===== config.mk =====
export PLATFORM = ihp-sg13g2
export DESIGN_NAME = pipe_stage_skid
export DESIGN_NICKNAME = d
export VERILOG_FILES = /design/src/rtl/pipe_pkg.sv /design/src/rtl/pipe_perf_cnt.sv /design/src/rtl/pipe_stage_skid.sv
export SDC_FILE = /design/constraint.sdc
export NUM_CORES = 1
export LEC_CHECK = 0
export ABC_AREA = 0
export BUFFER_PORTS_ARGS = -buffer_cell sg13g2_buf_2
export CORE_UTILIZATION = 50
export CTS_BUF_LIST = sg13g2_buf_8 sg13g2_buf_16
export DETAILED_ROUTE_END_ITERATION = 6
export PLACE_DENSITY = 0.79
export SYNTH_ARGS = -nofsm -noshare
export SYNTH_HDL_FRONTEND = slang
export SYNTH_HIERARCHICAL = 1
export SYNTH_SLANG_ARGS = --single-unit

===== constraint.sdc =====
create_clock -name clk -period 2.7 [get_ports clk]
set_clock_uncertainty 0.15 [all_clocks]
set_input_delay 0.54 -clock clk [delete_from_list [all_inputs] [get_ports clk]]
set_output_delay 0.54 -clock clk [all_outputs]
set_load 0.02 [all_outputs]

===== src/rtl/pipe_pkg.sv =====
`default_nettype none
// ============================================================================
// Module   : pipe_pkg
// Purpose  : Shared widths, stage payload layouts and skid-state encoding
//            for the pipeline stage registers.
// Revision : 1.0  initial release
// ============================================================================
package pipe_pkg;

  localparam int XLEN    = 32;
  localparam int INSTR_W = 32;

  // addi x0, x0, 0 -- the canonical bubble instruction
  localparam logic [INSTR_W-1:0] NOP_INSTR = 32'h00000013;

  typedef struct packed {
    logic [INSTR_W-1:0] instr;
    logic [XLEN-1:0]    pc;
    logic [XLEN-1:0]    pc_plus4;
  } ifid_t;

  typedef struct packed {
    logic [XLEN-1:0] pc_plus4;
    logic [XLEN-1:0] rs1_val;
    logic [XLEN-1:0] rs2_val;
    logic [XLEN-1:0] imm;
    logic [4:0]      rd;
    logic [7:0]      ctrl;
  } idex_t;

  typedef struct packed {
    logic [XLEN-1:0] pc_plus4;
    logic [XLEN-1:0] alu_result;
    logic [XLEN-1:0] store_data;
    logic [4:0]      rd;
    logic [3:0]      ctrl;
  } exmem_t;

  typedef struct packed {
    logic [XLEN-1:0] pc_plus4;
    logic [XLEN-1:0] alu_result;
    logic [XLEN-1:0] load_data;
    logic [4:0]      rd;
    logic [2:0]      ctrl;
  } memwb_t;

  localparam int IFID_W  = $bits(ifid_t);
  localparam int IDEX_W  = $bits(idex_t);
  localparam int EXMEM_W = $bits(exmem_t);
  localparam int MEMWB_W = $bits(memwb_t);

  // Encoded as {skid_valid, main_valid}; 2'b10 is unreachable
  typedef enum logic [1:0] {
    EMPTY = 2'b00,
    ONE   = 2'b01,
    FULL  = 2'b11
  } skid_state_e;

  function automatic ifid_t ifid_bubble(input logic [XLEN-1:0] pc);
    ifid_t b;
    b.instr    = NOP_INSTR;
    b.pc       = pc;
    b.pc_plus4 = pc + XLEN'(4);
    return b;
  endfunction

endpackage
`default_nettype wire


===== src/rtl/pipe_perf_cnt.sv =====
`default_nettype none
// ============================================================================
// Module   : pipe_perf_cnt
// Purpose  : Saturating event counter with enable; sticks at all-ones.
// Revision : 1.0  initial release
// ============================================================================
module pipe_perf_cnt
  import pipe_pkg::*;
#(
  parameter int CNT_W = XLEN
) (
  input  logic             clk,
  input  logic             rst_n,
  input  logic             en,
  output logic [CNT_W-1:0] count
);

  logic [CNT_W-1:0] r_count;

  always_ff @(posedge clk or negedge rst_n) begin
    if (!rst_n) begin
      r_count <= '0;
    end else if (en && (r_count != {CNT_W{1'b1}})) begin
      r_count <= r_count + 1'b1;
    end
  end

  assign count = r_count;

endmodule
`default_nettype wire


===== src/rtl/pipe_stage_skid.sv =====
`default_nettype none
// ============================================================================
// Module   : pipe_stage_skid
// Purpose  : Valid/ready pipeline stage register with a 2-entry skid buffer;
//            up_ready and all downstream outputs come straight from flops.
//            Optional build macro PIPE_STAGE_PERF_EN adds stall/flush counters.
// Revision : 1.0  initial release
// ============================================================================
module pipe_stage_skid
  import pipe_pkg::*;
#(
  parameter int                DATA_W     = IFID_W,
  parameter logic [DATA_W-1:0] FLUSH_DATA = {DATA_W{1'b0}}
) (
  input  logic              clk,
  input  logic              rst_n,
  input  logic              flush,
  input  logic              up_valid,
  output logic              up_ready,
  input  logic [DATA_W-1:0] up_data,
  output logic              dn_valid,
  input  logic              dn_ready,
  output logic [DATA_W-1:0] dn_data
`ifdef PIPE_STAGE_PERF_EN
  ,
  output logic [31:0]       perf_stall_cnt,
  output logic [31:0]       perf_flush_cnt
`endif
);

  logic              r_main_valid;
  logic [DATA_W-1:0] r_main_data;
  logic              r_skid_valid;
  logic [DATA_W-1:0] r_skid_data;

  logic              w_up_xfer;
  logic              w_dn_xfer;
  skid_state_e       w_state;

  assign w_up_xfer = up_valid & ~r_skid_valid;
  assign w_dn_xfer = r_main_valid & dn_ready;
  assign w_state   = skid_state_e'({r_skid_valid, r_main_valid});

  always_ff @(posedge clk or negedge rst_n) begin
    if (!rst_n) begin
      r_main_valid <= 1'b0;
      r_skid_valid <= 1'b0;
      r_main_data  <= FLUSH_DATA;
      r_skid_data  <= FLUSH_DATA;
    end else if (flush) begin
      r_main_valid <= 1'b0;
      r_skid_valid <= 1'b0;
      r_main_data  <= FLUSH_DATA;
      r_skid_data  <= FLUSH_DATA;
    end else begin
      case (w_state)
        EMPTY: begin
          if (w_up_xfer) begin
            r_main_valid <= 1'b1;
            r_main_data  <= up_data;
          end
        end
        ONE: begin
          if (w_up_xfer && w_dn_xfer) begin
            r_main_data <= up_data;
          end else if (w_up_xfer) begin
            r_skid_valid <= 1'b1;
            r_skid_data  <= up_data;
          end else if (w_dn_xfer) begin
            r_main_valid <= 1'b0;
          end
        end
        default: begin
          // FULL, and the stray 2'b10 encoding which drains its skid entry
          if (w_dn_xfer || !r_main_valid) begin
            r_main_valid <= 1'b1;
            r_main_data  <= r_skid_data;
            r_skid_valid <= 1'b0;
          end
        end
      endcase
    end
  end

  assign up_ready = ~r_skid_valid;
  assign dn_valid = r_main_valid;
  assign dn_data  = r_main_data;

`ifdef PIPE_STAGE_PERF_EN
  logic w_stall_evt;

  assign w_stall_evt = r_main_valid & ~dn_ready;

  pipe_perf_cnt #(.CNT_W(32)) u_stall_cnt (
    .clk   (clk),
    .rst_n (rst_n),
    .en    (w_stall_evt),
    .count (perf_stall_cnt)
  );

  pipe_perf_cnt #(.CNT_W(32)) u_flush_cnt (
    .clk   (clk),
    .rst_n (rst_n),
    .en    (flush),
    .count (perf_flush_cnt)
  );
`endif

endmodule
`default_nettype wire

==> flow_summary.json, run 1 <==
{
  "rsz0062_at_grt": "false",
  "ys_ff_latch": 194,
  "timing.critical_path.mode_cell": "buf_1",
  "drive_above_1_share_pct": 20.2,
  "ys_types": 18,
  "wl_per_cell_um": 27.7,
  "synth_nets": 1064,
  "critPathKind": "register to output pin",
  "postSynthCellCount": 963,
  "pwr-share-comb_pct": 8.2,
  "dr_wl_metal3_um": 16900,
  "die_area_sq_um": 49000,
  "routabilityCongestion": 0.559,
  "path_cells": "buf_1 > buf_1 > inv_1 > buf_2",
  "cts_resized": 0,
  "power_switching_uw": 1270,
  "cts_tree": "done",
  "drt-metal2-wl_um": 18100,
  "tns_ns": 0,
  "fmax_ghz": 0.536,
  "max_stage_delay_ns": 0.23,
  "cts-root-buf": "buf_8",
  "num_tap_cells": 0,
  "syn_area_sq_um": 17400,
  "crit_slowest_cell": "dfrbpq_1",
  "io-pin-count": 199,
  "cellPowerDensity_nw_per_um2": 356,
  "grt_util_all_layers_pct": 9.54,
  "hold_viol_final": 0,
  "final_antenna_net_count": 0,
  "core_area_sq_um": 33700,
  "worstSkewPairLatency_ns": 0.37,
  "routed_wl_um": 35600,
  "drv_fanout": 1,
  "mostFrequentLayoutCell": "buf_2",
  "cts_max_level": 5,
  "setup_violations": 0,
  "syn_avg_cell_area_sq_um": 18.0,
  "status": "finished with violations",
  "start_util_pct": 51.5,
  "placementRows": 48,
  "clk_pin_slew_ns": 0.03,
  "cts_hold_buffers": 0,
  "grt_max_degree": 17,
  "nets": 1386,
  "dp_hpwl_um": 27700,
  "maxCapViolations": 0,
  "fill_cells": 1677,
  "worst_pin_slew_ns": 0.247,
  "crit_path_end_kind": "output pin",
  "antenna_found_initial": 0,
  "via_count": 7734,
  "cp-start-kind": "register",
  "crit_fanout": 8,
  "grt_pass1_wl_um": 54900,
  "cts_buffers": 49,
  "diodes": 0,
  "cts_num_sinks": 194,
  "maxSlewViolCount": 0,
  "via_per_inst": 6.02,
  "area_growth_pct": 19.3,
  "die_width_um": 221,
  "min_path_type": "register to register",
  "wl_metal4_um": 543,
  "peakVddDrop_mv": 4.70,
  "drc": 0,
  "portBuffers": 198,
  "die_y_um": 221,
  "grt_overflow_total": 0,
  "p_int_uw": 6100,
  "cts_buffer_depth": 3,
  "p_sw_share_pct": 17.2,
  "finalCritPeriodShare_pct": 69.1,
  "slew_headroom_pct": 90.2,
  "power_uw": 7370,
  "seqPwrFrac_pct": 56.2,
  "ys_warn_count": 3,
  "p_clk_share_pct": 35.6,
  "violations": "fanout limit",
  "cts_setup_buffers": 0,
  "ys.flop_type": "dfrbpq_1",
  "ys_seq_area_share_pct": 54.7,
  "grt_pass1_vias": 8019,
  "cp.arrival_ns": 1.18,
  "drt_iter0_markers": 371,
  "cp_data_required_time_ns": 2.01,
  "final_cell_mix": "buf_2 (206), dfrbpq_1 (194), buf_1 (152), inv_1 (99)",
  "first_pass_iters": 5,
  "p_leak_uw": 0.954,
  "period_needed_ns": 1.87
}
cell type report:
cell class	count	area, sq um	share of cell area, %
flip-flops and latches	194	9500	45.9
multi-input cells	584	6180	29.8
repair buffers	358	2970	14.3
clock buffers	49	1500	7.26
inverters	98	539	2.60
clock inverters	2	10.9	0.0526
per-layer routing:
layer / share of wire (%) / up-vias / GRT usage (%)
Metal1: - / 4058 / -
Metal3: 48 / 123 / 16.1
Metal4: 1.5 / 0 / 0
Metal5: 0 / - / 0
Metal2: 51 / 3553 / 22.7
cells in the mapped netlist, types with 3 or more instances:
| cell | number | area, sq um |
|---|---|---|
| a21oi_1 | 97 | 880 |
| buf_1 | 35 | 254 |
| buf_16 | 5 | 227 |
| buf_2 | 29 | 263 |
| buf_4 | 3 | 43.5 |
| buf_8 | 15 | 354 |
| dfrbpq_1 | 194 | 9500 |
| inv_1 | 97 | 528 |
| mux2_1 | 96 | 1740 |
| nand2_1 | 96 | 697 |
| nand2b_1 | 97 | 880 |
| nand4_1 | 96 | 1050 |
| o21ai_1 | 97 | 880 |
state kept, by name, summed over array words and instances, names as in the netlist:
register / cells
dn_data: 96
r_skid_data: 96
dn_valid: 1
r_skid_valid: 1
path summary, 6_finish.rpt:
kind | from | to | slack, ns | depth (start not counted)
min in group asynchronous | rst_n | r_skid_data[18] | 0.31 | 1
worst min register to register | r_skid_data[39] | r_skid_data[39] | 0.15 | 2
max in group asynchronous | rst_n | r_skid_valid | 1.35 | 4
worst max-delay path | r_skid_valid | up_ready | 0.83 | 4
worst max register to register | r_skid_valid | dn_data[15] | 0.93 | 8
worst min-delay path | r_skid_data[39] | r_skid_data[39] | 0.15 | 2
power by group through the flow:
stage / clock network [uW] / registers [uW] / logic, uW
global placement: 0 / 4170 / 596
floorplan: 0 / 4230 / 297
finish: 2620 / 4140 / 607
global route: 2760 / 4150 / 660
CTS: 2650 / 4140 / 611
detailed placement: 0 / 4170 / 608
cell families (layout without fill, tap and decap cells):
family	count (synthesis)	after routing	synth area share, %
multiplexers	96	96	10.0
flip-flops	194	194	54.7
buffers and inverters	185	507	9.68
AND/OR/NAND/NOR	293	293	15.4
AO/OA/AOI/OAI	195	195	10.2
per-stage QoR:
step	hold slack [ns]	cell area (sq um)	setup slack [ns]	std cells	utilization (%)
4_1_cts	0.150	20700	0.817	1285	61.5
6_report	0.148	20700	0.834	1285	61.5
5_1_grt	0.159	20700	0.710	1285	61.5
3_3_place_gp	0.138	19200	0.723	1234	57.0
2_1_floorplan	0.127	17400	1.23	963	-
3_5_place_dp	0.140	19200	0.673	1234	57.0
critical path: cells and delay by family (launching register included):
family	cells	cell delay (ns)
buf+inv	4	0.57
flops	1	0.23
Power figures use the tool's default switching activity.
==> run 2, diff against run 1 <==
- clock period: 2.7 -> 1.8 ns (I/O delays scaled with it)
==> run 2 against run 1 <==
The flow still finishes with violations (fanout limit). Critical path depth unchanged. Register-to-register slack worse by 0.69 ns. Sequential cell count unchanged. Clock power up 52%.
==> flow_summary.json, run 2 (same netlist as run 1, synthesis figures left out) <==
{
  "status": "finished with violations",
  "violations": "fanout limit",
  "drt-metal2-wl_um": 18500,
  "crit_path_end_kind": "output pin",
  "dp_hpwl_um": 28500,
  "rrSetupSlack_ns": 0.24,
  "final_antenna_net_count": 0,
  "drt_iter0_markers": 445,
  "routed_wl_um": 36800,
  "rsz0062_at_grt": "false",
  "core_area_sq_um": 33700,
  "tns_ns": 0,
  "min_path_type": "primary input to register",
  "setup_violations": 0,
  "holdCritStartpoint": "up_data[33]",
  "via_per_inst": 6.02,
  "grt_util_all_layers_pct": 9.87,
  "p_sw_share_pct": 17.5,
  "placementRows": 48,
  "mostFrequentLayoutCell": "buf_2",
  "finalCritPeriodShare_pct": 92.4,
  "cp-start-kind": "register",
  "portBuffers": 198,
  "cp.arrival_ns": 1.15,
  "power_switching_uw": 1950,
  "num_tap_cells": 0,
  "rr_startpoint": "r_skid_valid",
  "maxSlewViolCount": 0,
  "peakVddDrop_mv": 8.01,
  "wl_metal4_um": 1000,
  "drv_fanout": 1,
  "cellPowerDensity_nw_per_um2": 528,
  "die_y_um": 221,
  "diodes": 0,
  "power_uw": 11100,
  "top_usage_layer": "Metal2",
  "cts_tree": "done",
  "rr_endpoint": "dn_data[86]",
  "slew_headroom_pct": 90.4,
  "dr_wl_metal3_um": 17200,
  "cts_resized": 0,
  "worstSkewPairLatency_ns": 0.37,
  "placedCellCount": 1254,
  "p_clk_share_pct": 35.7,
  "io-pin-count": 199,
  "stdcell_count": 1311,
  "area_growth_pct": 21.4,
  "period_needed_ns": 1.66,
  "cts-root-buf": "buf_8",
  "cts_max_level": 5,
  "die_width_um": 221,
  "critPathLaunch": "r_skid_valid",
  "grt_pass1_wl_um": 56500,
  "grt_max_degree": 17,
  "via_count": 7888,
  "start_util_pct": 51.5,
  "grt_overflow_total": 0,
  "grt_pass1_vias": 8226,
  "maxCapViolations": 0,
  "die_area_sq_um": 49000,
  "routabilityCongestion": 0.554,
  "pwr-share-comb_pct": 8.5,
  "p_int_uw": 9190,
  "first_pass_iters": 5,
  "worst_pin_slew_ns": 0.241,
  "final_cell_mix": "buf_2 (228), dfrbpq_1 (194), buf_1 (142), inv_1 (99)",
  "fmax_ghz": 0.602,
  "p_leak_uw": 0.942,
  "clk_pin_slew_ns": 0.03,
  "cts_buffer_depth": 3,
  "drive_above_1_share_pct": 22.0,
  "wl_per_cell_um": 28.0,
  "cts_num_sinks": 194,
  "hold_viol_final": 0,
  "seqPwrFrac_pct": 55.7,
  "cp_data_required_time_ns": 1.29,
  "grt_util_metal4_pct": 0.350,
  "nets": 1412,
  "reg2reg_depth": 7,
  "crit_fanout": 8,
  "holdPathEnd": "r_skid_data[33]",
  "critPathKind": "register to output pin",
  "holdPathStages": 3,
  "use_metal2_pct": 23.3,
  "grtUsagemetal3_pct": 16.5,
  "cts_buffers": 49,
  "drc": 0,
  "antenna_found_initial": 0
}
[run 2: cell count changes in the layout (fill, tap and decap cells not counted), sizes merged]
cell	previous run	this run
dlygate4sd3	0	6
buf	407	427
[run 2: worst max-delay path by stage]
stage                       to  depth (start not counted)
6_report              up_ready                          4
3_5_place_dp   r_skid_data[23]                          8
3_3_place_gp   r_skid_data[23]                          7
4_1_cts               up_ready                          4
5_1_grt               up_ready                          4
2_1_floorplan       dn_data[0]                          7
[run 2: power groups by stage]
stage / Combinational, uW / Clock, uW / Sequential, uW
finish: 951 / 3980 / 6210
global route: 1030 / 4160 / 6230
CTS: 954 / 3990 / 6210
detailed placement: 944 / 0 / 6260
global placement: 923 / 0 / 6250
floorplan: 446 / 0 / 6340
[run 2: layout make-up]
| type | count | area [sq um] |
|---|---|---|
| Fill cell | 1630 | 12600 |
| Sequential cell | 194 | 9500 |
| Multi-Input combinational cell | 584 | 6180 |
| Timing Repair Buffer | 384 | 3350 |
| Clock buffer | 49 | 1500 |
| Inverter | 98 | 539 |
| Clock inverter | 2 | 10.9 |
[run 2: what timing repair did]
action                                 CTS  global route
endpoints found under the hold margin    4             2
hold buffers                             4             2
setup buffers                            0             0
[run 2: per-stage QoR]
stage / hold slack (ns) / setup WS [ns] / cell area, sq um / util [%]
floorplan: 0.127 / 0.510 / 17400 / -
global route: 0.00295 / 0.0188 / 21100 / 62.6
finish: 0.0227 / 0.138 / 21100 / 62.6
detailed placement: 0.140 / 0.187 / 19500 / 57.8
CTS: 0.000622 / 0.106 / 21100 / 62.5
global placement: 0.137 / 0.236 / 19500 / 57.8
[run 2: per-layer routing]
| layer | up-vias | part of all wire [%] |
|---|---|---|
| Metal1 | 4119 | - |
| Metal2 | 3588 | 50 |
| Metal3 | 181 | 47 |
| Metal4 | 0 | 2.7 |
| Metal5 | - | 0 |
[run 2: critical path, stage by stage (launching register included)]
cell      delay (ns)
dfrbpq_1        0.29
buf_2           0.20
buf_1           0.14
inv_1           0.05
buf_2           0.10
==> run 3, diff against run 2 <==
- ABC_CLOCK_PERIOD_IN_PS: unset -> 2000
- CORE_ASPECT_RATIO: unset -> 1.25
- clock period: 1.8 -> 2 ns (I/O delays scaled with it)
==> run 3 against run 2 <==
The flow still finishes with violations (fanout limit). Wire length decreased by 2.4%. Register-to-register slack improved by 0.27 ns. Power shrank 11%. Sequential share of layout area is 0.35 points higher. Cell count down 0.23%. Sequential cell count unchanged. Non-clock buffer count fell by 3. Clock-buffer cell count unchanged. Highest routed layer is now Metal5. Critical path type unchanged.
==> flow_summary.json, run 3 (same netlist as run 1, synthesis figures left out) <==
{
  "via_per_inst": 5.96,
  "grt_pass1_wl_um": 56200,
  "setup_violations": 0,
  "nets": 1409,
  "die_y_um": 243,
  "worst_pin_slew_ns": 0.248,
  "dp_hpwl_um": 28100,
  "grt_pass1_vias": 8182,
  "crit_fanout": 8,
  "finalCritPeriodShare_pct": 81.9,
  "grt_max_degree": 17,
  "die_area_sq_um": 49100,
  "cp-start-kind": "register",
  "cellPowerDensity_nw_per_um2": 476,
  "routed_wl_um": 35900,
  "cts_buffer_depth": 3,
  "num_tap_cells": 0,
  "min_path_type": "primary input to register",
  "period_needed_ns": 1.64,
  "violations": "fanout limit",
  "cp_data_required_time_ns": 1.45,
  "cts_num_sinks": 194,
  "drv_fanout": 1,
  "maxSlewViolCount": 0,
  "diodes": 0,
  "placementRows": 54,
  "routabilityCongestion": 0.552,
  "hold_viol_final": 0,
  "drc": 0,
  "status": "finished with violations",
  "slew_headroom_pct": 90.1,
  "max_stage_delay_ns": 0.22,
  "crit_buf_inv": 4,
  "cts_hold_buffers": 0,
  "placedCellCount": 1257,
  "first_pass_iters": 5,
  "fill_cells": 1675,
  "worstSkewPairLatency_ns": 0.37,
  "critPathKind": "register to output pin",
  "final_antenna_net_count": 0,
  "final_cell_mix": "buf_2 (215), dfrbpq_1 (194), buf_1 (163), inv_1 (99)",
  "portBuffers": 198,
  "cts_resized": 0,
  "via_count": 7790,
  "p_leak_uw": 0.959,
  "grt_overflow_total": 0,
  "wl_per_cell_um": 27.4,
  "cp_top_family": "buffers and inverters",
  "tns_ns": 0,
  "cts-root-buf": "buf_8",
  "cts_max_level": 5,
  "drt_iter0_markers": 519,
  "clk_pin_slew_ns": 0.03,
  "die_width_um": 202,
  "cts_setup_buffers": 0,
  "antenna_found_initial": 0,
  "maxCapViolations": 0,
  "io-pin-count": 199,
  "cts_tree": "done",
  "drive_above_1_share_pct": 20.7,
  "cp.arrival_ns": 1.09,
  "rsz0062_at_grt": "false",
  "start_util_pct": 51.2,
  "area_growth_pct": 20.5,
  "grt_util_all_layers_pct": 9.89,
  "stdcell_count": 1308,
  "timing.critical_path.mode_cell": "buf_1",
  "core_area_sq_um": 33900,
  "cts_buffers": 49,
  "crit_path_end_kind": "output pin",
  "fmax_ghz": 0.611,
  "path_cells": "buf_1 > buf_1 > inv_1 > buf_2",
  "mostFrequentLayoutCell": "buf_2",
  "crit_slowest_cell": "dfrbpq_1",
  "peakVddDrop_mv": 8.68
}
run 3: cell type report:
cell class              instances  area [sq um]  area share (%)
repair buffers                381          3190            15.2
clock inverters                 2          10.9          0.0520
inverters                      98           539            2.58
multi-input cells             584          6180            29.5
clock buffers                  49          1500            7.19
flip-flops and latches        194          9500            45.4
run 3: worst paths after layout:
check | endpoint | depth (start not counted) | from | slack, ns
setup / recovery | up_ready | 4 | r_skid_valid | 0.36
hold / removal | r_skid_data[14] | 3 | up_data[14] | 0.06
setup reg to reg | dn_data[85] | 7 | r_skid_valid | 0.51
hold reg to reg | r_skid_data[31] | 2 | r_skid_data[31] | 0.14
max in group asynchronous | r_skid_data[61] | 4 | rst_n | 0.97
min in group asynchronous | dn_data[21] | 2 | rst_n | 0.24
run 3: tightest hold or removal path, stage by stage:
cell,delay (ns)
buf_2,0.06
nand4_1,0.04
o21ai_1,0.04
run 3: where the power goes:
| group | total, uW | switching (uW) | internal, uW |
|---|---|---|---|
| registers | 5590 | 74.0 | 5510 |
| logic | 834 | 471 | 363 |
| clock network | 3540 | 1160 | 2380 |
| total | 9960 | 1710 | 8250 |
run 3: through the flow:
stage	hold slack (ns)	setup WS (ns)	power (uW)	util, %	instance area (sq um)
2_1_floorplan	0.127	0.670	6110	-	17400
5_1_grt	0.0311	0.227	10300	61.7	20900
3_5_place_dp	0.140	0.339	6460	57.3	19400
4_1_cts	0.0298	0.328	10000	61.7	20900
3_3_place_gp	0.137	0.345	6440	57.3	19400
6_report	0.0560	0.362	9960	61.7	20900
run 3: metal layers:
layer   GRT usage [%]  wire length [um]  up-vias
Metal1              -                 -     4113
Metal2           25.1             18800     3468
Metal3           15.2             15700      206
Metal4          0.554              1340        3
Metal5              0                48        -
